**config.mk**
```make
export PLATFORM = ihp-sg13g2
export DESIGN_NAME = uart_rx
export DESIGN_NICKNAME = d
export VERILOG_FILES = /design/src/rtl/pkg_uart.sv /design/src/rtl/baudgen_rx.sv /design/src/rtl/parity_bit_gen.sv /design/src/rtl/uart_rx.sv
export SDC_FILE = /design/constraint.sdc
export NUM_CORES = 1
export LEC_CHECK = 0
export BUFFER_PORTS_ARGS = -buffer_cell sg13g2_buf_4
export CORE_MARGIN = 24
export CORE_UTILIZATION = 53
export CTS_CLUSTER_DIAMETER = 30
export DETAILED_ROUTE_END_ITERATION = 16
export PLACE_DENSITY = 0.81
export SLEW_MARGIN = 20
export SYNTH_ARGS = -nofsm -noshare
export SYNTH_HDL_FRONTEND = slang
export SYNTH_SLANG_ARGS = --single-unit
```
**constraint.sdc**
```tcl
create_clock -name clk -period 1.25 [get_ports clk]
set_clock_uncertainty 0.15 [all_clocks]
set_input_delay 0.1875 -clock clk [delete_from_list [all_inputs] [get_ports clk]]
set_output_delay 0.1875 -clock clk [all_outputs]
set_load 0.01 [all_outputs]
```
**src/rtl/pkg_uart.sv**
```systemverilog
// Shared types for the UART receiver: data word, receive FSM states and output bundle.
package pkg_uart;

  localparam int unsigned DATA_BITS = 8;

  typedef logic [DATA_BITS-1:0] data_t;

  typedef enum logic [2:0] {
    S_IDLE,
    S_START,
    S_DATA,
    S_PARITY,
    S_STOP
  } rx_state_e;

  typedef struct packed {
    data_t data;
    logic  rcv;
    logic  par_err;
    logic  frm_err;
    logic  busy;
  } st_uart_rx;

endpackage

```
**src/rtl/baudgen_rx.sv**
```systemverilog
// Receive baud generator: loads a half-bit count on a start edge, then ticks every BAUDRATE cycles.
module baudgen_rx #(
  parameter int unsigned BAUDRATE = 16
) (
  input  logic clk,
  input  logic rst,
  input  logic i_en,
  input  logic i_load_half,
  output logic o_tick
);

  localparam int unsigned CW   = $clog2(BAUDRATE + 1);
  localparam int unsigned HALF = BAUDRATE / 2;

  logic [CW-1:0] r_cnt;
  logic          r_tick;

  // Tick is registered, so the FSM acts on it one cycle after the count expires.
  always_ff @(posedge clk) begin
    if (rst) begin
      r_cnt  <= '0;
      r_tick <= 1'b0;
    end else begin
      r_tick <= 1'b0;
      if (i_load_half) begin
        r_cnt <= CW'(HALF);
      end else if (i_en) begin
        if (r_cnt <= CW'(1)) begin
          r_cnt  <= CW'(BAUDRATE);
          r_tick <= 1'b1;
        end else begin
          r_cnt <= r_cnt - CW'(1);
        end
      end
    end
  end

  assign o_tick = r_tick;

endmodule

```
**src/rtl/parity_bit_gen.sv**
```systemverilog
// Even parity of a data word (XOR of all bits), purely combinational.
module parity_bit_gen #(
  parameter int unsigned W = 8
) (
  input  logic [W-1:0] i_data,
  output logic         o_parity_c
);

  assign o_parity_c = ^i_data;

endmodule

```
**src/rtl/uart_rx.sv**
```systemverilog
// UART receiver: start, 8 data bits LSB first, even parity, stop.
// Define UART_RX_PARITY_CHECK_EN to flag parity mismatches on par_err.
module uart_rx
  import pkg_uart::*;
#(
  parameter int unsigned BAUDRATE = 125000000 / 115200
) (
  input  logic  clk,
  input  logic  rst,
  input  logic  rx,
  output data_t data,
  output logic  rcv,
  output logic  par_err,
  output logic  frm_err,
  output logic  busy
);

  logic [1:0] r_sync;
  logic       r_rx_prev;
  rx_state_e  r_state;
  logic [2:0] r_bit_cnt;
  data_t      r_shift;
  st_uart_rx  r_out;

  logic w_rx_s;
  logic w_start_edge;
  logic w_load_half;
  logic w_en;
  logic w_tick;

  assign w_rx_s       = r_sync[1];
  assign w_start_edge = r_rx_prev & ~w_rx_s;
  assign w_load_half  = (r_state == S_IDLE) && w_start_edge;
  assign w_en         = (r_state != S_IDLE);

  baudgen_rx #(
    .BAUDRATE(BAUDRATE)
  ) u_baudgen (
    .clk        (clk),
    .rst        (rst),
    .i_en       (w_en),
    .i_load_half(w_load_half),
    .o_tick     (w_tick)
  );

`ifdef UART_RX_PARITY_CHECK_EN
  logic r_par_sample;
  logic w_calc_par;

  parity_bit_gen #(
    .W(DATA_BITS)
  ) u_parity (
    .i_data    (r_shift),
    .o_parity_c(w_calc_par)
  );
`endif

  // Synchronizer, edge tracking and the receive FSM share one register block.
  always_ff @(posedge clk) begin
    if (rst) begin
      r_sync    <= 2'b11;
      r_rx_prev <= 1'b1;
      r_state   <= S_IDLE;
      r_bit_cnt <= '0;
      r_shift   <= '0;
      r_out     <= '0;
`ifdef UART_RX_PARITY_CHECK_EN
      r_par_sample <= 1'b0;
`endif
    end else begin
      r_sync    <= {r_sync[0], rx};
      r_rx_prev <= w_rx_s;
      r_out.rcv <= 1'b0;
      case (r_state)
        S_IDLE: begin
          if (w_start_edge) begin
            r_state    <= S_START;
            r_out.busy <= 1'b1;
          end
        end
        S_START: begin
          if (w_tick) begin
            if (!w_rx_s) begin
              r_state   <= S_DATA;
              r_bit_cnt <= '0;
            end else begin
              r_state    <= S_IDLE;
              r_out.busy <= 1'b0;
            end
          end
        end
        S_DATA: begin
          if (w_tick) begin
            r_shift   <= {w_rx_s, r_shift[DATA_BITS-1:1]};
            r_bit_cnt <= r_bit_cnt + 3'd1;
            if (r_bit_cnt == 3'(DATA_BITS - 1)) begin
              r_state <= S_PARITY;
            end
          end
        end
        S_PARITY: begin
          if (w_tick) begin
`ifdef UART_RX_PARITY_CHECK_EN
            r_par_sample <= w_rx_s;
`endif
            r_state <= S_STOP;
          end
        end
        S_STOP: begin
          if (w_tick) begin
            r_out.data    <= r_shift;
            r_out.rcv     <= 1'b1;
            r_out.frm_err <= ~w_rx_s;
`ifdef UART_RX_PARITY_CHECK_EN
            r_out.par_err <= r_par_sample ^ w_calc_par;
`else
            r_out.par_err <= 1'b0;
`endif
            r_out.busy    <= 1'b0;
            r_state       <= S_IDLE;
          end
        end
        default: begin
          r_state    <= S_IDLE;
          r_out.busy <= 1'b0;
        end
      endcase
    end
  end

  assign data    = r_out.data;
  assign rcv     = r_out.rcv;
  assign par_err = r_out.par_err;
  assign frm_err = r_out.frm_err;
  assign busy    = r_out.busy;

endmodule

```
; Word level (Yosys, flattened, before mapping)
; Index checks and enable logic that the tools add are counted.
[totals]
register_bits = 40
wordCells = 68
output_inout_bits = 12
[op_classes]
muxes = 21
eq_ne = 13
bitwise = 5
reduce_logical = 14
add_sub_neg = 2
order_cmp = 1
[ops]
columns = op, n
row1 = 3-bit two-way mux, 9
row2 = 10-bit two-way mux, 2
row3 = 3-bit one-hot mux with 5 select lines, 1
row4 = "11-bit by 1-bit <= comparator with 1-bit output, second input constant", 1
row5 = 11-bit two-way mux, 1
row6 = "11-bit by 1-bit subtractor with 11-bit output, second input constant", 1
row7 = "2-bit by 1-bit inequality test with 1-bit output, second input constant", 4
row8 = "2-bit inequality test, second input constant", 4
row9 = "3-bit by 2-bit equality test with 1-bit output, second input constant", 2
row10 = "3-bit equality test, second input constant", 2
row11 = 3-bit one-hot mux with 2 select lines, 1
row12 = 6-bit AND reduction, 1
row13 = 2-bit OR reduction, 3
row14 = 5-bit AND reduction, 1
row15 = 1-bit two-way mux, 4
row16 = 4-bit two-way mux, 1
row17 = 1-bit NOT, 4
row18 = 1-bit one-hot mux with 4 select lines, 1
row19 = 2-bit AND reduction, 2
row20 = 4-bit AND reduction, 1
row21 = 2-bit nonzero test, 2
row22 = "3-bit by 1-bit adder with 3-bit output, second input constant", 1
row23 = "3-bit by 1-bit equality test with 1-bit output, second input constant", 1
row24 = 3-bit zero test, 1
row25 = other kinds (5), 5

; Depth between registers and ports, before layout
; Gate-level depths: netlist of run 1.
[logic_depth]
depth_word = 4
depth_mapped = 6

; Hierarchy
; Synthesis of run 1 repeated with hierarchy kept, for this count alone.
[unflattened]
hier_cells = 224
area_unflattened_um2 = 3688.6
[modules_own_cells]
columns = mod, cells_each, n_inst, area_per_inst_um2
row1 = uart_rx, 151, 1, 2492.9
row2 = baudgen_rx, 73, 1, 1195.7

; Worst setup path after synthesis of run 1
; Ideal clock, no wire load.
[synth_timing]
path_kind = register -> register
start = register u_baudgen.r_cnt[2]
end = register u_baudgen.r_cnt[5]
slack_ns = 0.000
setup_ns = 0.138
arrival_ns = 0.962
n_path_buf = 0
required_time_ns = 0.962
path_stages_with_launch = 5
synth_period_minus_slack_ns = 1.250
cell_sequence = dfrbpq_1 -> nor4_2 -> nand3_1 -> a21o_1 -> a221oi_1
[synth_via]
elab_chain_cells = 2
elab_cells_between_ends = 3
[synth_rtl]
columns = item, line_no
row1 = from (decl), baudgen_rx.sv:15  ; logic [CW-1:0] r_cnt;
row2 = from (signal assigned), baudgen_rx.sv:26  ; r_cnt <= CW'(HALF);
row3 = from (signal assigned), baudgen_rx.sv:29  ; r_cnt <= CW'(BAUDRATE);
row4 = from (signal assigned), baudgen_rx.sv:32  ; r_cnt <= r_cnt - CW'(1);
row5 = 11-bit by 1-bit subtractor with 11-bit output / 11-bit by 1-bit <= comparator with 1-bit output (equally long branches), "baudgen_rx.sv:32, baudgen_rx.sv:28"
row6 = 11-bit two-way mux *, baudgen_rx.sv:28  ; if (r_cnt <= CW'(1)) begin
; Every way passes the cells marked *; elsewhere a longest branch is shown, timed or not.
; A chain may end at the register's enable or synchronous reset.

; Worst setup path after layout of run 1
; Ends and elaborated chain as after synthesis.

==> results of run 1 <==
## cells in the mapped netlist
master | instances | area [sq um]
nand3b_1 | 1 | 12.70
xnor2_1 | 1 | 14.52
nor2b_1 | 1 | 9.072
a221oi_1 | 5 | 72.58
mux2_1 | 2 | 36.29
dfrbpq_1 | 40 | 1960
a21oi_1 | 26 | 235.9
buf_2 | 1 | 9.072
o21ai_1 | 10 | 90.72
nor2_1 | 14 | 101.6
nand2_1 | 38 | 275.8
and2_1 | 5 | 45.36
or3_1 | 3 | 38.10
tielo | 1 | 7.258
nor3_2 | 1 | 16.33
nor4_1 | 2 | 21.77
inv_1 | 16 | 87.09
nor3_1 | 13 | 117.9
nand3_1 | 6 | 54.43
nor4_2 | 2 | 43.55
tiehi | 1 | 7.258
nand2b_1 | 6 | 54.43
and3_1 | 1 | 12.70
and4_1 | 2 | 29.03
or4_1 | 3 | 43.55
or2_1 | 4 | 36.29
a21o_1 | 3 | 38.10
nand4_1 | 10 | 108.9
buf_1 | 9 | 65.32
## sequential cells by signal, summed over array words and instances (netlist names)
name / count
r_bit_cnt: 3
rcv: 1
r_sync: 2
r_state: 3
u_baudgen.o_tick: 1
busy: 1
r_shift: 8
u_baudgen.r_cnt: 11
r_rx_prev: 1
frm_err: 1
data: 8
## per-stage QoR
stage	setup WS [ps]	std cells	cell area, sq um
final	49.13	313	4512
after global placement	36.85	298	4295
after detailed placement	-16.95	298	4295
after CTS	21.54	309	4469
after floorplan	6.805	266	3928
after global routing	-39.16	313	4512
## layout make-up
cell class	count	area (sq um)	share of cell area
Sequential cell	40	1963	0.4351
Inverter	16	87.09	0.01930
Tie cell	41	297.6	0.06594
Clock buffer	9	130.6	0.02895
Timing Repair Buffer	48	506.2	0.1122
Multi-Input combinational cell	159	1528	0.3386
## critical path: cells and delay by family, from the launching register on
family	cells	cell delay, ps
AND/OR/NAND/NOR	2	390
buffers and inverters	1	120
flip-flops	1	190
AO/OA/AOI/OAI	2	220
## repair_timing
item                                    CTS  global route
endpoints found under the hold margin     4             0
setup buffers                             0             4
gates cloned                              0             0
endpoints found under the setup margin    1            16
hold buffers                              2             0
resized for setup                         1             5
pin swaps                                 0             2
## cell families after synthesis
| group | Yosys count | share of synthesized area |
|---|---|---|
| compound gates | 44 | 0.1200 |
| xor+xnor | 1 | 0.003982 |
| buf+inv | 26 | 0.04430 |
| flops | 40 | 0.5376 |
| mux | 2 | 0.009955 |
| other cells | 2 | 0.003982 |
| simple gates | 112 | 0.2802 |
## per-layer routing
metal | vias to the layer above | share of wire
Metal1 | 951 | -
Metal2 | 818 | 0.53
Metal3 | 38 | 0.45
Metal4 | 0 | 0.024
Metal5 | - | 0
## power groups by stage
stage | clock (W) | combinational (W) | sequential [W]
floorplan | 0 | 0.000143 | 0.00180
CTS | 0.000553 | 0.000214 | 0.00178
global route | 0.000600 | 0.000270 | 0.00179
detailed placement | 0 | 0.000209 | 0.00181
finish | 0.000537 | 0.000245 | 0.00179
global placement | 0 | 0.000205 | 0.00180
## worst max-delay path by stage
stage                             from                 end  slack (ps)  cells after the start
floorplan           u_baudgen.r_cnt[2]  u_baudgen.r_cnt[5]           7                      4
global placement             r_sync[1]  u_baudgen.r_cnt[4]          40                      4
detailed placement           r_sync[1]  u_baudgen.r_cnt[4]         -20                      4
CTS                 u_baudgen.r_cnt[1]  u_baudgen.r_cnt[4]          20                      4
global route        u_baudgen.r_cnt[2]  u_baudgen.r_cnt[5]         -40                      5
finish              u_baudgen.r_cnt[2]  u_baudgen.r_cnt[5]          50                      5
==> results_dict.tcl, run 1 <==
set metrics [dict create \
    final_hold_viol_count 0 \
    cp_cell_sequence "nor4_2 > nand3_1 > buf_1 > a21o_1 > a221oi_1" \
    vias_per_cell 5.773 \
    grt_pass1_vias 1838 \
    drv_cap 0 \
    min-delay-start "r_sync[0]" \
    fmax_mhz 832.7 \
    timing.slew.headroom 0.9197 \
    reg2reg_from "u_baudgen.r_cnt[2]" \
    path_max_fanout 4 \
    grt_max_degree 9 \
    cts.clk_slew.worst_paths_ps 40 \
    path_class "register to register" \
    hold_path.class "register to register" \
    grt_pass1_wl_mm 10.17 \
    finalSetupViolations 0 \
    numCtsBuffers 9 \
    end_kind "register" \
    die_w_um 130.9 \
    combPwrFrac 0.095 \
    yosysWarnings 1 \
    start_kind "register" \
    overflow 0 \
    synth_seq_cells 40 \
    maxSlewViolCount 0 \
    busiest_layer "Metal2" \
    detail_route.drc_violations 0 \
    holdPathEnd "r_sync[1]" \
    p_int_w 0.002130 \
    power_frac_clock 0.209 \
    grt_util_metal2 0.1242 \
    wirelength_mm 6.196 \
    ir_worst_vdd_mv 4.116 \
    status "completed" \
    nFillCells 316 \
    p_leak_nw 148.3 \
    tapCellCount 0 \
    min_path_cells 1 \
    nNetsFinal 318 \
    grtUsagemetal3 0.08383 \
    dp_hpwl_mm 4.653 \
    gp_congestion 0.4706 \
    wl_metal2_mm 3.259 \
    antenna_found_initial 0 \
    cts_num_sinks 40 \
    rows 21 \
    clock_path_buffers 2 \
    core_area_sq_um 6554 \
    powerDensity_nw_per_um2 569.1 \
    cts_tree "done" \
    final_cell_mix "40 x tiehi, 38 x nand2_1, 38 x dfrbpq_1, 26 x a21oi_1, 24 x buf_1" \
    p_switching_w 0.0004378 \
    reg2reg_to "u_baudgen.r_cnt[5]" \
    utilization 0.6885 \
    swShare 0.1705 \
    die_y_um 130.9 \
    antenna_left 0 \
    vias 1807 \
    syn_inst 227 \
    clkLatencyLatePin_ps 220 \
    die_area_sq_um 17140 \
    clock_tree.htree_level_count 3 \
    regToRegSetupSlack_ps 50 \
    initial_core_util 0.5562 \
    area_growth_pct 23.79 \
    avgSynthCellArea_sq_um 16.06 \
    port_buffers 13 \
    use_metal4 0 \
    yosysSeqAreaShare 0.5376 \
    synth.distinct_cells 29 \
    drv_fanout 0 \
    period_share 0.9607 \
    cp_slowest_stage_delay_ps 200 \
    power.total_w 0.002568 \
    wl_per_cell_um 19.80 \
    required_ps 1180 \
    holdWs_ps 137.5 \
    grt_usage 0.05088 \
    worstPathArrival_ps 1130 \
    wl_metal3_mm 2.790 \
    mappedNetlistArea_sq_um 3645 \
    rsz0062_at_grt "yes" \
    seq_power_share 0.695 \
    drt_iter0_drc 78 \
    top_level_ports 15 \
    final_common_cell "tiehi" \
    antenna_cells 0 \
    drive_gt1_frac 0.1214 \
    cts_root_buf "buf_4" \
    wl_metal4_um 147 \
    slowest_stage "nand3_1" \
    tns_ps 0 \
    reg2reg_depth 5 \
    layout_min_cycle_time_ps 1201 \
    worstMarginPinSlew_ps 201.2 \
    drt_first_pass_iters 4 \
]
No activity file was read; power rests on OpenSTA's default activity.
==> inputs of run 2 (changes only) <==
--- a/config.mk
+++ b/config.mk
@@ -7,10 +7,11 @@
 export LEC_CHECK = 0
 export BUFFER_PORTS_ARGS = -buffer_cell sg13g2_buf_4
 export CORE_MARGIN = 24
-export CORE_UTILIZATION = 53
+export CORE_UTILIZATION = 55
+export CTS_BUF_LIST = sg13g2_buf_4
 export CTS_CLUSTER_DIAMETER = 30
 export DETAILED_ROUTE_END_ITERATION = 16
-export PLACE_DENSITY = 0.81
+export PLACE_DENSITY = 0.83
 export SLEW_MARGIN = 20
 export SYNTH_ARGS = -nofsm -noshare
 export SYNTH_HDL_FRONTEND = slang
==> results_dict.tcl, run 2 (synthesized netlist as in run 1, its figures left out) <==
set metrics [dict create \
    status "completed" \
    powerDensity_nw_per_um2 568.4 \
    tapCellCount 0 \
    numCtsBuffers 9 \
    drv_fanout 0 \
    path_delay_family "simple AND/OR/NAND/NOR gates" \
    hold_path.class "register to register" \
    path_class "register to register" \
    final_cell_mix "40 x tiehi, 38 x nand2_1, 37 x dfrbpq_1, 26 x a21oi_1, 24 x buf_1" \
    path_max_fanout 6 \
    port_buffers 13 \
    vias_per_cell 5.667 \
    final_hold_viol_count 0 \
    start_kind "register" \
    worstPathArrival_ps 1130 \
    cts_root_buf "buf_4" \
    period_share 0.9505 \
    required_ps 1190 \
    vias 1768 \
    numPlacedInstances 301 \
    cp_slowest_stage_delay_ps 230 \
    core_area_sq_um 6133 \
    fmax_mhz 841.7 \
    grt_usage 0.05381 \
    clkLatencyLatePin_ps 230 \
    antenna_cells 0 \
    antenna_found_initial 0 \
    final_common_cell "tiehi" \
    worstMarginPinSlew_ps 263.8 \
    layout_min_cycle_time_ps 1188 \
    top_register "u_baudgen.r_cnt" \
    gp_congestion 0.4595 \
    clock_tree.htree_level_count 3 \
    die_w_um 129.4 \
    top_level_ports 15 \
    drive_gt1_frac 0.1154 \
    detail_route.drc_violations 0 \
    maxSlewViolCount 0 \
    cts_num_sinks 40 \
    rows 20 \
    wirelength_mm 6.002 \
    end_kind "register" \
    grt_max_degree 9 \
    wl_per_cell_um 19.24 \
    ir_worst_vdd_mv 4.630 \
    timing.slew.headroom 0.8948 \
    grt_pass1_vias 1774 \
    finalSetupViolations 0 \
    cts.clk_slew.worst_paths_ps 40 \
    slowest_stage "dfrbpq_1" \
    dp_hpwl_mm 4.649 \
    antenna_left 0 \
    cp_cell_sequence "nor3_1 > nand3_1 > buf_1 > a21o_1 > a221oi_1" \
    final_cell_count_no_fill 312 \
    clock_path_buffers 2 \
    drt_first_pass_iters 4 \
    die_area_sq_um 16750 \
    drv_cap 0 \
    die_y_um 129.4 \
    initial_core_util 0.5944 \
    area_growth_pct 23.10 \
    p_leak_nw 121.9 \
    rsz0062_at_grt "no" \
    overflow 0 \
    path_buf_inv 1 \
    nNetsFinal 317 \
    largest_reg_flops 11 \
    largest_registers "u_baudgen.r_cnt: 11 flops, data: 8 flops, r_shift: 8 flops" \
    tns_ps 0 \
    cts_tree "done" \
    drt_iter0_drc 114 \
    postCtsSetupRepairBufs 0 \
    grt_pass1_wl_mm 9.878 \
]
run 2: changes by cell type in the layout (fill, tap and decap cells not counted), sizes merged:
cell	change
buf	-1
run 2: timing repair:
action                                  4_1_cts  5_1_grt
endpoints found under the hold margin         3        0
endpoints found under the setup margin        0       13
resized for setup                             0        6
hold buffers                                  2        0
run 2: per-layer routing:
layer / up-vias / track usage / wire (um)
Metal1: 949 / - / -
Metal2: 774 / 0.1326 / 3219
Metal3: 43 / 0.08773 / 2621
Metal4: 2 / 0 / 159
Metal5: - / 0 / 1
run 2: area by class of cell:
class                           count  area, sq um
Tie cell                           41        297.6
Sequential cell                    40         1965
Multi-Input combinational cell    159         1510
Timing Repair Buffer               47        497.1
Fill cell                         299         1646
Clock buffer                        9        130.6
Inverter                           16        87.09
run 2: metrics by stage:
step           power [W]  setup WS (ps)  utilization  instance area (sq um)  hold WS, ps
6_report        0.002550          61.94       0.7317                   4487        144.6
4_1_cts         0.002554          43.94       0.7299                   4476        147.1
3_5_place_dp    0.002016          59.55       0.7033                   4313        129.7
5_1_grt         0.002637          2.451       0.7317                   4487        159.2
2_1_floorplan   0.001944          6.805            -                   3928        112.3
3_3_place_gp    0.002010          100.2       0.7033                   4313        125.5
run 2: worst paths after layout:
check                                   startpoint                  to  slack, ps  cells past startpoint
worst min-delay path                     r_sync[0]           r_sync[1]        140                      1
worst max register to register  u_baudgen.r_cnt[1]  u_baudgen.r_cnt[5]         60                      5
worst min register to register           r_sync[0]           r_sync[1]        140                      1
worst max-delay path            u_baudgen.r_cnt[1]  u_baudgen.r_cnt[5]         60                      5
run 2: where the power goes:
| part | total, W | switching (W) | internal (W) |
|---|---|---|---|
| Combinational | 0.000225 | 0.000132 | 0.0000925 |
| Clock | 0.000541 | 0.000277 | 0.000264 |
| Sequential | 0.00178 | 0.0000201 | 0.00176 |
